[src/rtl/accum_pkg.sv]
// rtl/accum_pkg.sv - shared lane width, FSM states and config field helpers
package accum_pkg;

  localparam int LANE_WIDTH = 32;
  localparam int CFG_HALF   = 16;

  typedef enum logic [1:0] {
    IDLE  = 2'd0,
    ACCUM = 2'd1,
    DRAIN = 2'd2,
    DONE  = 2'd3
  } state_e;

  function automatic logic [CFG_HALF-1:0] cfg_pixels_m1(input logic [2*CFG_HALF-1:0] cfg);
    return cfg[CFG_HALF-1:0];
  endfunction

  function automatic logic [CFG_HALF-1:0] cfg_passes_m1(input logic [2*CFG_HALF-1:0] cfg);
    return cfg[2*CFG_HALF-1:CFG_HALF];
  endfunction

endpackage

[src/rtl/accum_rmw_pipe.sv]
// rtl/accum_rmw_pipe.sv - stage-1 register, per-lane wrapping adders and write-after-write forwarding
module accum_rmw_pipe
  import accum_pkg::*;
#(
  parameter int OC0    = 4,
  parameter int ADDR_W = 32
) (
  input  logic                      clk,
  input  logic                      rst_n,
  input  logic                      in_vld,
  input  logic                      in_first,
  input  logic [ADDR_W-1:0]         in_addr,
  input  logic [LANE_WIDTH*OC0-1:0] in_psum,
  input  logic [LANE_WIDTH*OC0-1:0] rdata,
  output logic                      wen,
  output logic [ADDR_W-1:0]         waddr,
  output logic [LANE_WIDTH*OC0-1:0] wdata
);

  localparam int DW = LANE_WIDTH * OC0;

  logic              vld_q, vld_d;
  logic              first_q, first_d;
  logic [ADDR_W-1:0] addr_q, addr_d;
  logic [DW-1:0]     psum_q, psum_d;
  logic              prev_vld_q, prev_vld_d;
  logic [ADDR_W-1:0] prev_addr_q, prev_addr_d;
  logic [DW-1:0]     prev_wdata_q, prev_wdata_d;
  logic [DW-1:0]     addend;
  logic              fwd;

  // Idle cycles load zeros so wdata reads 0 whenever wen is low.
  always_comb begin
    vld_d        = in_vld;
    first_d      = in_vld & in_first;
    addr_d       = in_vld ? in_addr : '0;
    psum_d       = in_vld ? in_psum : '0;
    prev_vld_d   = vld_q;
    prev_addr_d  = addr_q;
    prev_wdata_d = wdata;
  end

  always_ff @(posedge clk or negedge rst_n) begin
    if (!rst_n) begin
      vld_q        <= 1'b0;
      first_q      <= 1'b0;
      addr_q       <= '0;
      psum_q       <= '0;
      prev_vld_q   <= 1'b0;
      prev_addr_q  <= '0;
      prev_wdata_q <= '0;
    end else begin
      vld_q        <= vld_d;
      first_q      <= first_d;
      addr_q       <= addr_d;
      psum_q       <= psum_d;
      prev_vld_q   <= prev_vld_d;
      prev_addr_q  <= prev_addr_d;
      prev_wdata_q <= prev_wdata_d;
    end
  end

  // The buffer read issued alongside last cycle's write to the same word returns stale data.
  assign fwd = prev_vld_q && (prev_addr_q == addr_q);

  always_comb begin
    addend = '0;
    wdata  = '0;
    if (vld_q && !first_q) begin
      addend = fwd ? prev_wdata_q : rdata;
    end
    for (int k = 0; k < OC0; k++) begin
      wdata[k*LANE_WIDTH +: LANE_WIDTH] = psum_q[k*LANE_WIDTH +: LANE_WIDTH]
                                        + addend[k*LANE_WIDTH +: LANE_WIDTH];
    end
  end

  assign wen   = vld_q;
  assign waddr = addr_q;

endmodule

[src/rtl/accum_writeback_controller.sv]
// rtl/accum_writeback_controller.sv - read-modify-write accumulation of MAC partial sums into the accum write bank
module accum_writeback_controller
  import accum_pkg::*;
#(
  parameter int OC0             = 4,
  parameter int CONFIG_WIDTH    = 32,
  parameter int BANK_ADDR_WIDTH = 32
) (
  input  logic                       clk,
  input  logic                       rst_n,
  input  logic                       config_enable,
  input  logic [CONFIG_WIDTH-1:0]    config_data,
  input  logic                       psum_vld,
  input  logic [32*OC0-1:0]          psum_dat,
  output logic                       psum_rdy,
  output logic                       ren,
  output logic [BANK_ADDR_WIDTH-1:0] raddr_accum,
  input  logic [32*OC0-1:0]          rdata_accum,
  output logic                       wen,
  output logic [BANK_ADDR_WIDTH-1:0] waddr,
  output logic [32*OC0-1:0]          wdata,
  output logic                       ready_to_switch,
  input  logic                       start_new_write_bank
);

  state_e              state_q, state_d;
  logic [CFG_HALF-1:0] pix_m1_q, pix_m1_d;
  logic [CFG_HALF-1:0] pass_m1_q, pass_m1_d;
  logic [CFG_HALF-1:0] pixel_q, pixel_d;
  logic [CFG_HALF-1:0] pass_q, pass_d;
  logic                accept;
  logic                last_pixel;
  logic                last_pass;
  logic [BANK_ADDR_WIDTH-1:0] addr;

  assign psum_rdy        = (state_q == ACCUM);
  assign accept          = psum_vld & psum_rdy;
  assign last_pixel      = (pixel_q == pix_m1_q);
  assign last_pass       = (pass_q == pass_m1_q);
  assign addr            = BANK_ADDR_WIDTH'(pixel_q);
  assign ren             = accept && (pass_q != '0);
  assign raddr_accum     = addr;
  assign ready_to_switch = (state_q == DONE);

  always_comb begin
    state_d   = state_q;
    pix_m1_d  = pix_m1_q;
    pass_m1_d = pass_m1_q;
    pixel_d   = pixel_q;
    pass_d    = pass_q;
    case (state_q)
      IDLE: begin
        if (config_enable) begin
          pix_m1_d  = cfg_pixels_m1(config_data);
          pass_m1_d = cfg_passes_m1(config_data);
          pixel_d   = '0;
          pass_d    = '0;
          state_d   = ACCUM;
        end
      end
      ACCUM: begin
        if (accept) begin
          if (last_pixel) begin
            pixel_d = '0;
            if (last_pass) begin
              state_d = DRAIN;
            end else begin
              pass_d = pass_q + 1'b1;
            end
          end else begin
            pixel_d = pixel_q + 1'b1;
          end
        end
      end
      DRAIN: begin
        state_d = DONE;
      end
      DONE: begin
        if (config_enable) begin
          pix_m1_d  = cfg_pixels_m1(config_data);
          pass_m1_d = cfg_passes_m1(config_data);
        end
        if (start_new_write_bank) begin
          pixel_d = '0;
          pass_d  = '0;
          state_d = ACCUM;
        end
      end
      default: begin
        state_d = IDLE;
      end
    endcase
  end

  always_ff @(posedge clk or negedge rst_n) begin
    if (!rst_n) begin
      state_q   <= IDLE;
      pix_m1_q  <= '0;
      pass_m1_q <= '0;
      pixel_q   <= '0;
      pass_q    <= '0;
    end else begin
      state_q   <= state_d;
      pix_m1_q  <= pix_m1_d;
      pass_m1_q <= pass_m1_d;
      pixel_q   <= pixel_d;
      pass_q    <= pass_d;
    end
  end

  accum_rmw_pipe #(
    .OC0    (OC0),
    .ADDR_W (BANK_ADDR_WIDTH)
  ) u_rmw_pipe (
    .clk      (clk),
    .rst_n    (rst_n),
    .in_vld   (accept),
    .in_first (pass_q == '0),
    .in_addr  (addr),
    .in_psum  (psum_dat),
    .rdata    (rdata_accum),
    .wen      (wen),
    .waddr    (waddr),
    .wdata    (wdata)
  );

endmodule
[config.mk]
export PLATFORM = ihp-sg13g2
export DESIGN_NAME = accum_writeback_controller
export DESIGN_NICKNAME = d
export VERILOG_FILES = /design/src/rtl/accum_pkg.sv /design/src/rtl/accum_rmw_pipe.sv /design/src/rtl/accum_writeback_controller.sv
export SDC_FILE = /design/constraint.sdc
export NUM_CORES = 1
export LEC_CHECK = 0
export BUFFER_PORTS_ARGS = -buffer_cell sg13g2_buf_2
export CORE_MARGIN = 20
export CORE_UTILIZATION = 45
export CTS_BUF_LIST = sg13g2_buf_8
export CTS_CLUSTER_SIZE = 6
export DETAILED_ROUTE_END_ITERATION = 6
export GPL_TIMING_DRIVEN = 0
export PLACE_DENSITY = 0.68
export SLEW_MARGIN = 20
export SYNTH_ARGS = -nofsm -noshare
export SYNTH_HDL_FRONTEND = slang
export SYNTH_SLANG_ARGS = --single-unit
[constraint.sdc]
create_clock -name clk -period 5.1 [get_ports clk]
set_input_delay 0 -clock clk [delete_from_list [all_inputs] [get_ports clk]]
set_output_delay 0 -clock clk [all_outputs]
set_load 0.03 [all_outputs]
== Word-level counts from Yosys, hierarchy flattened ==
Cells that the tools add are included.

* Bits in registers: 389
* Output and inout port bits: 196

* $add $sub $neg: 6
* Eq/ne operators: 12
* Muxes and demuxes: 19
* Bitwise operators: 2
* Reduce and logical (&&, ||, !) cells: 13

{| class="wikitable"
|+ Operator list
! operator !! count
|-
| two-way mux 128 bit || 3
|-
| adder 32 bit || 4
|-
| two-way mux 16 bit || 8
|-
| case mux 16 bit (3 select lines) || 2
|-
| adder 16 x 1 -> 16 bit, second input constant || 2
|-
| == test 16 bit || 2
|-
| == test 32 bit || 1
|-
| zero test 16 bit || 1
|-
| nonzero test 16 bit || 1
|-
| two-way mux 2 bit || 5
|-
| != test 2 x 1 -> 1 bit, second input constant || 4
|-
| case mux 2 bit (4 select lines) || 1
|-
| AND reduction 6 bit || 1
|-
| AND reduction 5 bit || 1
|-
| == test 2 bit, second input constant || 2
|-
| != test 2 bit, second input constant || 2
|-
| AND reduction 4 bit || 1
|-
| logical AND 1 bit || 3
|-
| nonzero test 3 bit || 1
|-
| bitwise AND 1 bit || 2
|-
| == test 2 x 1 -> 1 bit, second input constant || 1
|-
| zero test 2 bit || 1
|-
| AND reduction 2 bit || 1
|-
| OR reduction 2 bit || 1
|-
| zero test 1 bit || 1
|}

== Depth between registers and ports, before layout ==
Gate-level depths: netlist (run 1).

* Word-level depth: 5
* Depth in mapped cells: 27
* Mapped depth without buffers: 18

== Cells and area by module ==
A second synthesis (run 1) with hierarchy kept.

* Cell total of the unflattened synthesis: 2432
* Area, all modules: 40342.1 um2

{| class="wikitable"
|+ By module, submodules not included
! module !! instances !! cells an instance !! area an instance (um2) !! sequential area each (um2)
|-
| accum_rmw_pipe || 1 || 2077 || 33808.5 || 15823.4
|-
| accum_writeback_controller || 1 || 355 || 6533.6 || 3233.3
|}

== Worst setup path before layout (run 1) ==
OpenSTA, ideal clock, no wires.

* Path type: flip-flop to flip-flop
* From: reg u_rmw_pipe.addr_q[5], in the netlist u_rmw_pipe.waddr[5]
* To: reg u_rmw_pipe.prev_wdata_q[92]
* Setup time: 0.257 ns
* Arrival time: 3.088 ns
* Required time: 4.843 ns
* Path slack: 1.755 ns
* Stages on the path, launching flop included: 25
* Path through: dfrbpq_1 > xnor2_1 > nand4_1 > or3_1 > buf_8 > buf_16 > o21ai_1 > a21o_1 > a221oi_1 > o21ai_1 > buf_1 > a221oi_1 > nand3b_1 > buf_2 > a221oi_1 > a22oi_1 > buf_2 > o21ai_1 > nand3_1 > buf_4 > o21ai_1 > and3_2 > a21oi_1 > or3_1 > a221oi_1

* Cells in the longest elaborated chain, start to end: 5

{| class="wikitable"
|+ Ends and longest elaborated chain
! what !! RTL line !! source
|-
| start, declared || accum_rmw_pipe.sv:24 || <nowiki>logic [ADDR_W-1:0] addr_q, addr_d;</nowiki>
|-
| start signal, assigned || accum_rmw_pipe.sv:55 || <nowiki>addr_q <= addr_d;</nowiki>
|-
| == test 32 bit || accum_rmw_pipe.sv:64 || <nowiki>assign fwd = prev_vld_q && (prev_addr_q == addr_q);</nowiki>
|-
| logical AND 1 bit || accum_rmw_pipe.sv:64 ||
|-
| two-way mux 128 bit || accum_rmw_pipe.sv:70 || <nowiki>addend = fwd ? prev_wdata_q : rdata;</nowiki>
|-
| two-way mux 128 bit || accum_rmw_pipe.sv:69 || <nowiki>if (vld_q && !first_q) begin</nowiki>
|-
| adder 32 bit || accum_rmw_pipe.sv:74 || <nowiki>+ addend[k*LANE_WIDTH +: LANE_WIDTH];</nowiki>
|-
| net wdata[92] || accum_writeback_controller.sv:21 || <nowiki>output logic [32*OC0-1:0] wdata,</nowiki>
|-
| end signal, assigned || accum_rmw_pipe.sv:59 || <nowiki>prev_wdata_q <= prev_wdata_d;</nowiki>
|-
| end, declared || accum_rmw_pipe.sv:28 || <nowiki>logic [DW-1:0] prev_wdata_q, prev_wdata_d;</nowiki>
|}

The timed path passes the listed nets, and every way through them passes these cells.
A chain may end at the register's enable or synchronous reset.

== Worst setup path after layout (run 1) ==
* From: reg u_rmw_pipe.vld_q, in the netlist u_rmw_pipe.wen
* To: out wdata[127]

* Cells in the longest elaborated chain, start to end: 3

{| class="wikitable"
|+ Ends and longest elaborated chain
! what !! RTL line !! source
|-
| start, declared || accum_rmw_pipe.sv:22 || <nowiki>logic vld_q, vld_d;</nowiki>
|-
| start signal, assigned || accum_rmw_pipe.sv:53 || <nowiki>vld_q <= vld_d;</nowiki>
|-
| logical AND 1 bit || accum_rmw_pipe.sv:69 ||
|-
| two-way mux 128 bit || accum_rmw_pipe.sv:69 ||
|-
| adder 32 bit || accum_rmw_pipe.sv:74 ||
|-
| end, declared || accum_writeback_controller.sv:21 ||
|}

Every way passes these cells.

==> results of run 1 <==
-- worst max path at each step --
stage | from | endpoint | slack (ns) | depth (start not counted)
after global placement | rst_n | u_rmw_pipe.psum_q[99] | 0.28 | 1
final | u_rmw_pipe.wen | wdata[127] | 0.30 | 28
after detailed placement | u_rmw_pipe.wen | wdata[66] | -1.26 | 27
after global routing | u_rmw_pipe.waddr[10] | wdata[63] | -0.003 | 30
after floorplan | u_rmw_pipe.waddr[5] | u_rmw_pipe.prev_wdata_q[92] | 1.75 | 24
after CTS | u_rmw_pipe.wen | wdata[66] | -0.01 | 27
-- registers in the layout, summed over array words and instances, names as in the netlist --
register and count:
u_rmw_pipe.prev_wdata_q 128, u_rmw_pipe.psum_q 128, pass_m1_q 16, pass_q 16, pix_m1_q 16, pixel_q 16, u_rmw_pipe.prev_addr_q 16, u_rmw_pipe.waddr 16
state_q 2, u_rmw_pipe.first_q 1, u_rmw_pipe.prev_vld_q 1, u_rmw_pipe.wen 1
-- cells in the final DEF, fill, tap and decap left out, drive strengths merged --
cell type       n
a21o           51
xnor2         228
nor4           25
and2          220
inv            92
nand3b         15
a21oi         204
nand4          65
mux4            1
nor3           38
or4            10
dfrbpq        357
or3            12
dlygate4sd3   173
a22oi          43
nand3          98
and4           13
or2            26
xor2           78
nand2b         18
nor2b          10
mux2           74
and3           27
tielo          32
nand2         286
o21ai         190
buf          1015
a221oi         27
nor2          137
-- cell usage after synthesis (all sizes together) --
| master | instances |
|---|---|
| mux2 | 74 |
| tielo | 1 |
| o21ai | 190 |
| nor4 | 25 |
| or4 | 10 |
| nor2 | 137 |
| and2 | 220 |
| mux4 | 1 |
| nor2b | 10 |
| and4 | 13 |
| xor2 | 78 |
| a221oi | 27 |
| nand2 | 286 |
| a21o | 51 |
| or2 | 26 |
| dfrbpq | 357 |
| nand3b | 15 |
| or3 | 12 |
| inv | 92 |
| nand4 | 65 |
| nand3 | 98 |
| a22oi | 43 |
| buf | 310 |
| a21oi | 204 |
| and3 | 27 |
| nor3 | 38 |
| nand2b | 18 |
| xnor2 | 228 |
-- metal layers --
layer	up-vias	global-route usage	part of all wire
Metal2	10499	0.332	0.51
Metal3	1058	0.201	0.42
Metal5	-	0	0.00041
Metal1	10907	-	-
Metal4	12	0.0162	0.078
-- power by group through the flow --
stage	registers (W)	clock network [W]	logic, W
6_report	0.00512	0.00201	0.00585
5_1_grt	0.00516	0.00213	0.00630
4_1_cts	0.00512	0.00201	0.00580
3_5_place_dp	0.00515	0	0.00567
3_3_place_gp	0.00519	0	0.00530
2_1_floorplan	0.00510	0	0.00357
-- logic make-up (layout without fill, tap and decap cells) --
| logic type | Yosys count | count (layout) | share of synthesized area |
|---|---|---|---|
| buf+inv | 402 | 1280 | 0.0797 |
| simple gates | 1000 | 1000 | 0.219 |
| mux | 75 | 75 | 0.0341 |
| xor+xnor | 306 | 306 | 0.110 |
| other cells | 1 | 32 | 0.000179 |
| flops | 357 | 357 | 0.432 |
| compound gates | 515 | 515 | 0.126 |
-- area by class of cell --
| type | count | share of cell area |
|---|---|---|
| plain buffers | 310 | 0.0537 |
| clock buffers | 82 | 0.0379 |
| inverters | 92 | 0.00982 |
| repair buffers | 796 | 0.162 |
| tie cells | 32 | 0.00455 |
| multi-input cells | 1896 | 0.389 |
| flip-flops and latches | 357 | 0.343 |
-- worst max-delay path, delay by kind of cell, from the launching register on --
kind                   cells  cell delay [ns]
flip-flops                 1             0.21
buffers and inverters     14             2.10
AO/OA/AOI/OAI              7             1.16
AND/OR/NAND/NOR            7             0.95
-- per-stage QoR --
stage,TNS [ns],util,power (W)
after floorplan,0,-,0.00867
after global placement,0,0.508,0.0105
after detailed placement,-44.24,0.521,0.0108
after CTS,-0.0119,0.576,0.0129
after global routing,-0.00360,0.578,0.0136
final,0,0.578,0.0130
-- timing repair --
item / 4_1_cts / 5_1_grt
hold buffers: 173 / 0
gates resized for setup: 24 / 24
endpoints found under the setup margin: 85 / 34
setup buffers: 2 / 11
endpoints found under the hold margin: 180 / 0
pin swaps: 3 / 12
cloned: 0 / 0
==> metrics.csv, run 1 <==
stage,metric,value,unit
outcome,status,"finished, violations left",
outcome,failed_checks,max-fanout violations,
cells_and_area,num-fill-cells,4706,
worst_hold_path,hold_path_class,primary input to flip-flop,
worst_setup_path,cp_common_cell,buf_2,
worst_setup_path,worstSetupPathType,flip-flop to output pin,
sta,hold_violations,0,
yosys,synth_area_leader_cell,dfrbpq_1,
power_and_ir_drop,p_sw_frac,0.363,
sta,max_freq,208,MHz
worst_setup_path,reg2reg_slack,0.69,ns
yosys,synth_top_area_share,0.432,
yosys,syn_area,40500,sq um
worst_setup_path,worstRegToRegCells,27,
cts,cts.sinks,357,
floorplanning,die_area,116000,sq um
yosys,syn_area_per_cell,15.3,sq um
placement,dp_cells,3297,
detailed_routing,drcViolationCount,0,
detailed_routing,dr_total_vias,22476,
yosys,synth_seq_cells,357,
detailed_routing,wl_metal4,9.51,mm
sta,slew_violations,0,
power_and_ir_drop,pwr-share-seq,0.394,
sta,maxSlewHeadroom,0.795,
detailed_routing,wl_metal2,61.5,mm
yosys,ys_seq_area_frac,0.432,
worst_setup_path,endpoint_kind,output pin,
power_and_ir_drop,power.density,255,nW/um^2
worst_hold_path,worstHoldPathCells,5,
detailed_routing,wl_metal3,50.6,mm
cells_and_area,design_area,51000,sq um
cts,ctsLongestPathBuffers,3,
yosys,synth_cell_types,39,
placement,io_buffers,454,
worst_setup_path,reg2reg_to,u_rmw_pipe.prev_wdata_q[127],
worst_setup_path,cp_data_required_time,5.10,ns
power_and_ir_drop,p_leak,2690,nW
worst_setup_path,cp_slowest_stage_delay,0.41,ns
cells_and_area,seq_area,17500,sq um
sta,tightest_slew,0.513,ns
detailed_routing,vias_per_cell,6.30,
worst_setup_path,cp-start-kind,flip-flop,
run,maxCapViolCount,0,
detailed_routing,totalWireLength,122,mm
worst_hold_path,hp-start,rdata_accum[115],
grt,grt_overflow,0,
cells_and_area,final_nets,3855,
worst_setup_path,r2r-start,u_rmw_pipe.wen,
cells_and_area,areaGrowthSynthToFinish,25.9,%
detailed_routing,wl_per_cell,34.1,microns
cts,numCtsBuffers,77,
cts,clk_pin_slew,0.03,ns
sta,hold_slack,0.0524,ns
floorplanning,pin_count,489,
yosys,synth_area_leaders,"dfrbpq_1, xnor2_1, nand2_1",
detailed_routing,firstDrtPassIters,5,
detailed_routing,final_antenna_net_count,0,
power_and_ir_drop,p_sw,0.00471,W
cts,cts-root-buf,buf_8,
yosys,ys_warn_count,1,
floorplanning,die_y,340,microns
sta,setup-violations-final,0,
cts,cts_tree,done,
cells_and_area,layout-drive-gt1-share,0.188,
placement,post-place-ws,-1.26,ns
detailed_routing,drt_iter0_drc,1765,
power_and_ir_drop,power_frac_clock,0.155,
sta,finClkSkew,0.0124,ns
cts,clkLatencyLatePin,0.37,ns
floorplanning,fp.coreArea,88300,sq um
sta,setup_ws,0.299,ns
sta,period_share,0.941,
floorplanning,placementRows,78,
power_and_ir_drop,peakVddDrop,5440,uV
sta,fin_crit,4.80,ns
grt,grt_pass1_vias,21875,
power_and_ir_drop,pwr-share-comb,0.451,
placement,placed_cell_area,46000,sq um
grt,grt_use_total,0.134,
worst_setup_path,crit_path_top_delay_cell,a221oi_1,
worst_setup_path,arrival,4.80,ns
floorplanning,n_tap_cell,0,
cells_and_area,multi_input_comb_area,19800,sq um
placement,gp_congestion,0.572,
floorplanning,die_width,340,microns
cells_and_area,instances_no_fill,3565,
cells_and_area,diodes,0,
grt,grt_start_max_net_pins,17,
grt,grt_antenna_before_repair,0,
floorplanning,start_util,0.459,
worst_setup_path,crit_fanout,8,
placement,hpwl,98.4,mm
yosys,netlist_instances,2656,
grt,grt_pass1_wl,174,mm
sta,drv_fanout,1,
worst_hold_path,hold_end,u_rmw_pipe.prev_wdata_q[115],
cts,h-tree-depth,4,
power_and_ir_drop,p_int,0.00827,W
Note: power is estimated with default switching activity, not from simulation.
==> inputs of run 2 (changes only) <==
- RECOVER_POWER: not set -> 100
==> run 2 against run 1 <==
The run still ends with max-fanout violations unresolved. Clock skew is 0.0014 ns higher. Non-clock buffer count is the same. Count of clock-buffer cells in the layout did not move. Cell area fell by 0.48%. Clock power is essentially flat. Total power is 0.77% lower.
==> metrics.csv, run 2 (synthesis results as in run 1) <==
stage,metric,value,unit,change
grt,grt_start_max_net_pins,17,,unchanged
cts,h-tree-depth,4,,unchanged
cts,numCtsBuffers,77,,unchanged
detailed_routing,drt_iter0_drc,1807,,+2.4%
grt,grt_use_total,0.134,,unchanged
floorplanning,fp.coreArea,88300,sq um,unchanged
cells_and_area,multi_input_comb_area,19800,sq um,about the same
floorplanning,pin_count,489,,unchanged
worst_setup_path,cp-start-kind,flip-flop,,
worst_hold_path,worstHoldPathCells,5,,unchanged
worst_setup_path,arrival,4.86,ns,+0.06 ns
grt,grt_pass1_vias,21875,,unchanged
floorplanning,die_width,340,microns,unchanged
power_and_ir_drop,p_leak,2690,nW,-0.16%
cells_and_area,diodes,0,,unchanged
placement,io_buffers,454,,unchanged
cells_and_area,design_area,50800,sq um,-0.48%
grt,grt_pass1_wl,174,mm,unchanged
floorplanning,start_util,0.459,,unchanged
sta,max_freq,206,MHz,-1.3%
sta,hold_slack,0.0431,ns,-0.00937 ns
placement,post-place-ws,-1.26,ns,unchanged
worst_hold_path,hold_path_class,primary input to flip-flop,,
cells_and_area,areaGrowthSynthToFinish,25.3,%,
sta,maxSlewHeadroom,0.786,,-0.00906
sta,finClkSkew,0.0138,ns,+0.00143 ns
power_and_ir_drop,p_sw_frac,0.365,,+0.00242
cells_and_area,layout_commonest_cell,buf_1,,
detailed_routing,final_antenna_net_count,0,,unchanged
placement,hpwl,98.4,mm,unchanged
power_and_ir_drop,pwr-share-seq,0.397,,+0.003
power_and_ir_drop,peakVddDrop,5400,uV,-0.70%
detailed_routing,firstDrtPassIters,5,,unchanged
sta,drv_fanout,1,,unchanged
detailed_routing,vias_per_cell,6.33,,+0.37%
detailed_routing,wl_per_cell,34.1,microns,about the same
outcome,status,"finished, violations left",,
cells_and_area,seq_area,17500,sq um,unchanged
cells_and_area,finalCoreUtilization,0.575,,-0.00277
cells_and_area,final_cell_mix,"buf_1, buf_2, dfrbpq_1",,
power_and_ir_drop,total_power,0.0129,W,-0.77%
sta,tightest_slew,0.536,ns,+0.0227 ns
cts,cts.sinks,357,,unchanged
floorplanning,die_area,116000,sq um,unchanged
power_and_ir_drop,p_int,0.00818,W,-1.1%
worst_setup_path,worstRegToRegCells,25,,-7.4%
detailed_routing,drcViolationCount,0,,unchanged
sta,slew_violations,0,,unchanged
run,maxCapViolCount,0,,unchanged
floorplanning,n_tap_cell,0,,unchanged
floorplanning,placementRows,78,,unchanged
placement,gp_congestion,0.572,,unchanged
outcome,failed_checks,max-fanout violations,,
sta,fin_crit,4.86,ns,+0.0613 ns
detailed_routing,totalWireLength,122,mm,about the same
power_and_ir_drop,power.density,254,nW/um^2,-0.29%
sta,hold_violations,0,,unchanged
cts,ctsLongestPathBuffers,3,,unchanged
cells_and_area,num-fill-cells,4781,,+1.6%
worst_setup_path,endpoint_kind,output pin,,
power_and_ir_drop,power_frac_clock,0.156,,about the same
sta,setup_ws,0.238,ns,-0.0613 ns
cells_and_area,final_nets,3855,,unchanged
cts,clkLatencyLatePin,0.37,ns,about the same
power_and_ir_drop,p_sw,0.00470,W,-0.11%
detailed_routing,dr_total_vias,22560,,+0.37%
cells_and_area,layout-drive-gt1-share,0.151,,-0.0365
cts,cts-root-buf,buf_8,,
worst_setup_path,worstSetupPathType,flip-flop to output pin,,
sta,setup-violations-final,0,,unchanged
power_and_ir_drop,pwr-share-comb,0.447,,-0.004
grt,grt_antenna_before_repair,0,,unchanged
cts,cts_tree,done,,
worst_setup_path,crit_fanout,8,,unchanged
placement,placed_cell_area,46000,sq um,unchanged
cts,clk_pin_slew,0.03,ns,about the same
sta,period_share,0.953,,+0.0120
grt,grt_overflow,0,,unchanged
worst_setup_path,cp_data_required_time,5.10,ns,about the same
floorplanning,die_y,340,microns,unchanged
cells_and_area,reg_top3,"u_rmw_pipe.prev_wdata_q x128, u_rmw_pipe.psum_q x128",,
-- run 2: changes by cell type in the layout (fill, tap and decap cells not counted) --
cell    previous run  this run
buf_1            374       503
nor4_2             5         4
buf_2            515       386
nor4_1            20        21
-- run 2: what timing repair did --
action	in CTS	in global routing
setup endpoints to repair	85	34
gates resized for setup	24	24
endpoints found under the hold margin	180	0
hold buffers	173	0
gates cloned	0	0
pin swaps	3	12
setup buffers	2	11
-- run 2: area by class of cell --
| class | count | share of cell area |
|---|---|---|
| flip-flops and latches | 357 | 0.345 |
| plain buffers | 310 | 0.0538 |
| clock buffers | 82 | 0.0381 |
| multi-input cells | 1896 | 0.390 |
| repair buffers | 796 | 0.159 |
| inverters | 92 | 0.00986 |
| tie cells | 32 | 0.00458 |
-- run 2: worst max-delay path, cell delays in order, from the launching register on --
cell,delay [ns]
dfrbpq_1,0.23
nand2b_1,0.10
and3_1,0.12
buf_2,0.12
and3_2,0.17
buf_8,0.08
buf_1,0.20
buf_1,0.21
buf_1,0.32
a21oi_1,0.14
nor3_1,0.12
o21ai_1,0.14
a21oi_1,0.21
o21ai_1,0.14
a221oi_1,0.42
buf_4,0.24
o21ai_1,0.13
or4_1,0.21
nand4_1,0.09
buf_4,0.14
a21o_1,0.11
and3_2,0.16
o21ai_1,0.07
a22oi_1,0.19
a21o_1,0.13
and4_1,0.16
buf_2,0.14
-- run 2: stage by stage --
stage | cells | setup TNS [ns]
after floorplan | 2687 | 0
after global placement | 3141 | 0
after detailed placement | 3297 | -44.24
after CTS | 3554 | -0.0119
after global routing | 3565 | -0.00396
final | 3565 | 0
-- run 2: power by group through the flow --
stage	Clock, W	Sequential [W]	Combinational (W)
2_1_floorplan	0	0.00510	0.00357
3_3_place_gp	0	0.00519	0.00530
3_5_place_dp	0	0.00515	0.00567
4_1_cts	0.00201	0.00512	0.00580
5_1_grt	0.00213	0.00516	0.00620
6_report	0.00201	0.00512	0.00576
-- run 2: metal layers --
metal	track usage	wire length [microns]	vias up
Metal1	-	-	10911
Metal2	0.332	61400	10621
Metal3	0.201	50600	1016
Metal4	0.0162	9450	12
Metal5	0	123	-
-- run 2: worst paths after layout --
kind / startpoint / end / slack (ns)
setup / recovery: u_rmw_pipe.waddr[11] / wdata[127] / 0.24
hold / removal: rdata_accum[115] / u_rmw_pipe.prev_wdata_q[115] / 0.04
setup reg to reg: u_rmw_pipe.waddr[11] / u_rmw_pipe.prev_wdata_q[127] / 0.63
hold reg to reg: u_rmw_pipe.waddr[13] / u_rmw_pipe.prev_addr_q[13] / 0.23
max in group asynchronous: rst_n / pass_m1_q[2] / 3.90
min in group asynchronous: rst_n / u_rmw_pipe.psum_q[6] / 0.29
==> inputs of run 3 (changes only) <==
- PLACE_DENSITY: 0.68 -> not set
- PLACE_DENSITY_LB_ADDON: not set -> 0.2
- REMOVE_ABC_BUFFERS: not set -> 1
- clock period: 5.1 -> 6 ns (I/O delays scaled with it)
==> run 3 against run 2 <==
The run still ends with max-fanout violations unresolved. Register-to-register slack improved by 0.29 ns. Sequential cell count unchanged. Global-route usage decreased by 1.4 points. Die area unchanged. First-iteration DRC count decreased by 26%. Non-clock buffer count decreased by 260. Critical path type unchanged.
==> metrics.csv, run 3 (synthesis results as in run 1) <==
stage,metric,value,unit,change
cts,clk_pin_slew,0.03,ns,about the same
cells_and_area,final_cell_mix,"buf_1, dfrbpq_1, buf_2",,
placement,hpwl,87.0,mm,-12%
sta,grt_setup_unrepaired,no,,
cts,cts_setup_buffers,0,,-2
floorplanning,placementRows,78,,unchanged
detailed_routing,drt_iter0_drc,1345,,-26%
sta,max_freq,184,MHz,
floorplanning,die_area,116000,sq um,unchanged
cells_and_area,final_nets,3595,,-6.7%
worst_hold_path,worstHoldPathCells,5,,unchanged
cells_and_area,seq_area,17500,sq um,unchanged
sta,drv_fanout,1,,unchanged
worst_hold_path,hold_end,u_rmw_pipe.prev_wdata_q[55],,
cells_and_area,finalCoreUtilization,0.546,,-0.0284
grt,grt_use_total,0.120,,-0.0136
sta,fin_crit,5.45,ns,
sta,hold_violations,0,,unchanged
worst_setup_path,r2r-start,u_rmw_pipe.waddr[13],,
worst_hold_path,hp-start,rdata_accum[55],,
floorplanning,pin_count,489,,unchanged
cells_and_area,design_area,48300,sq um,-4.9%
detailed_routing,wl_per_cell,33.1,microns,-3.1%
sta,finClkSkew,0.0127,ns,-0.00109 ns
sta,period_share,0.908,,
floorplanning,start_util,0.459,,unchanged
floorplanning,die_y,340,microns,unchanged
sta,fin_tns_setup,0,ns,unchanged
run,maxCapViolCount,0,,unchanged
detailed_routing,firstDrtPassIters,5,,unchanged
sta,tightest_slew,0.604,ns,+0.0677 ns
grt,grt_overflow,0,,unchanged
detailed_routing,wl_metal2,56.8,mm,-7.6%
floorplanning,fp.coreArea,88300,sq um,unchanged
power_and_ir_drop,p_leak,2800,nW,+4.4%
cts,numCtsBuffers,77,,unchanged
worst_setup_path,cp_data_required_time,6.00,ns,+0.90 ns
cts,ctsLongestPathBuffers,3,,unchanged
power_and_ir_drop,power_frac_clock,0.165,,+0.009
placement,dp_cells,3042,,-7.7%
grt,grt_pass1_wl,159,mm,-8.5%
detailed_routing,wl_metal4,7.25,mm,-23%
power_and_ir_drop,peakVddDrop,8320,uV,+54%
cts,cts.sinks,357,,unchanged
placement,placed_cell_area,43700,sq um,-5.1%
detailed_routing,final_antenna_net_count,0,,unchanged
cts,h-tree-depth,4,,unchanged
cts,cts_tree,done,,
outcome,failed_checks,max-fanout violations,,
floorplanning,die_width,340,microns,unchanged
worst_setup_path,reg2reg_to,u_rmw_pipe.prev_wdata_q[30],,
placement,gp_congestion,0.557,,-2.6%
power_and_ir_drop,pwr-share-seq,0.431,,+0.034
cells_and_area,areaGrowthSynthToFinish,19.1,%,
grt,grt_pass1_vias,20683,,-5.4%
cells_and_area,multi_input_comb_area,19800,sq um,-0.16%
worst_setup_path,arrival,5.45,ns,+0.59 ns
power_and_ir_drop,p_sw,0.00372,W,-21%
cells_and_area,layout_commonest_cell,buf_1,,
power_and_ir_drop,total_power,0.0103,W,-20%
cells_and_area,diodes,0,,unchanged
power_and_ir_drop,power.density,213,nW/um^2,-16%
worst_setup_path,worstSetupPathType,flip-flop to output pin,,
sta,maxSlewHeadroom,0.759,,-0.0270
detailed_routing,vias_per_cell,6.36,,+0.49%
placement,io_buffers,456,,+0.44%
cts,clkLatencyLatePin,0.37,ns,about the same
worst_setup_path,crit_fanout,8,,unchanged
grt,grt_antenna_before_repair,0,,unchanged
cells_and_area,layout-drive-gt1-share,0.121,,-0.0305
power_and_ir_drop,pwr-share-comb,0.404,,-0.043
detailed_routing,drcViolationCount,0,,unchanged
power_and_ir_drop,p_sw_frac,0.362,,-0.00318
grt,grt_start_max_net_pins,17,,unchanged
power_and_ir_drop,p_int,0.00656,W,-20%
detailed_routing,dr_total_vias,21018,,-6.8%
worst_setup_path,worstRegToRegCells,24,,-4.0%
outcome,status,"finished, violations left",,
cells_and_area,num-fill-cells,4882,,+2.1%
cells_and_area,instances_no_fill,3305,,-7.3%
worst_setup_path,cp-start-kind,flip-flop,,
worst_hold_path,hold_path_class,primary input to flip-flop,,
worst_setup_path,endpoint_kind,output pin,,
detailed_routing,wl_metal3,45.1,mm,-11%
cts,cts-root-buf,buf_8,,
sta,slew_violations,0,,unchanged
detailed_routing,totalWireLength,109,mm,-10%
sta,setup-violations-final,0,,unchanged
worst_setup_path,reg2reg_slack,0.92,ns,+0.29 ns
cells_and_area,reg_top3,"u_rmw_pipe.prev_wdata_q x128, u_rmw_pipe.psum_q x128",,
floorplanning,n_tap_cell,0,,unchanged
[run 3: routing by layer]
metal   GRT usage  vias to the layer above  part of all wire
Metal4     0.0132                        9             0.066
Metal2      0.302                     9769              0.52
Metal3      0.179                      857              0.41
Metal1          -                    10383                 -
Metal5          0                        -           0.00087
[run 3: worst max path at each step]
stage	from	endpoint	slack, ns	depth (start not counted)
floorplan	u_rmw_pipe.waddr[11]	u_rmw_pipe.prev_wdata_q[127]	-0.76	18
global placement	u_rmw_pipe.waddr[11]	u_rmw_pipe.prev_wdata_q[127]	-5.31	18
detailed placement	u_rmw_pipe.waddr[13]	u_rmw_pipe.prev_wdata_q[127]	0.86	24
CTS	u_rmw_pipe.waddr[8]	wdata[127]	0.44	25
global route	u_rmw_pipe.waddr[9]	wdata[30]	0.01	25
finish	u_rmw_pipe.waddr[13]	wdata[30]	0.55	25
[run 3: timing repair]
| action | CTS | global route |
|---|---|---|
| endpoints found under the setup margin | 0 | 0 |
| hold buffers | 181 | 0 |
| hold endpoints to repair | 188 | 0 |
| gates resized for setup | 0 | 0 |
[run 3: per-stage QoR]
| step | hold slack [ns] | worst slack [ns] |
|---|---|---|
| floorplan | 0.0865 | -0.759 |
| global placement | 0.151 | -5.31 |
| detailed placement | 0.151 | 0.860 |
| CTS | 0.00199 | 0.436 |
| global route | 0.00511 | 0.0135 |
| finish | 0.0361 | 0.555 |
[run 3: power by group through the flow]
stage | registers [W] | logic, W | clock network [W]
after detailed placement | 0.00446 | 0.00421 | 0
after CTS | 0.00443 | 0.00431 | 0.00172
after floorplan | 0.00441 | 0.00272 | 0
final | 0.00443 | 0.00415 | 0.00170
after global routing | 0.00448 | 0.00455 | 0.00181
after global placement | 0.00450 | 0.00427 | 0
[run 3: cell type report]
type / instances / area share
Sequential cell: 357 / 0.362
Multi-Input combinational cell: 1896 / 0.410
Tie cell: 32 / 0.00481
Timing Repair Buffer: 846 / 0.172
Inverter: 92 / 0.0104
Clock buffer: 82 / 0.0401
[run 3: critical path: stages (launching register included)]
cell and delay [ns]:
dfrbpq_1 0.21, xnor2_1 0.12, nand4_1 0.18, or3_1 0.18, buf_1 0.19, buf_1 0.25, buf_1 0.25, nor2_1 0.18
buf_1 0.20, buf_1 0.19, buf_1 0.30, mux2_1 0.25, a22oi_1 0.13, a221oi_1 0.14, a221oi_1 0.45, nor3_2 0.16
a22oi_1 0.27, a21o_1 0.21, a21o_2 0.10, a22oi_1 0.09, nor3_2 0.25, a221oi_1 0.19, nor3_2 0.16, a21oi_1 0.06
nor3_1 0.18, buf_2 0.17
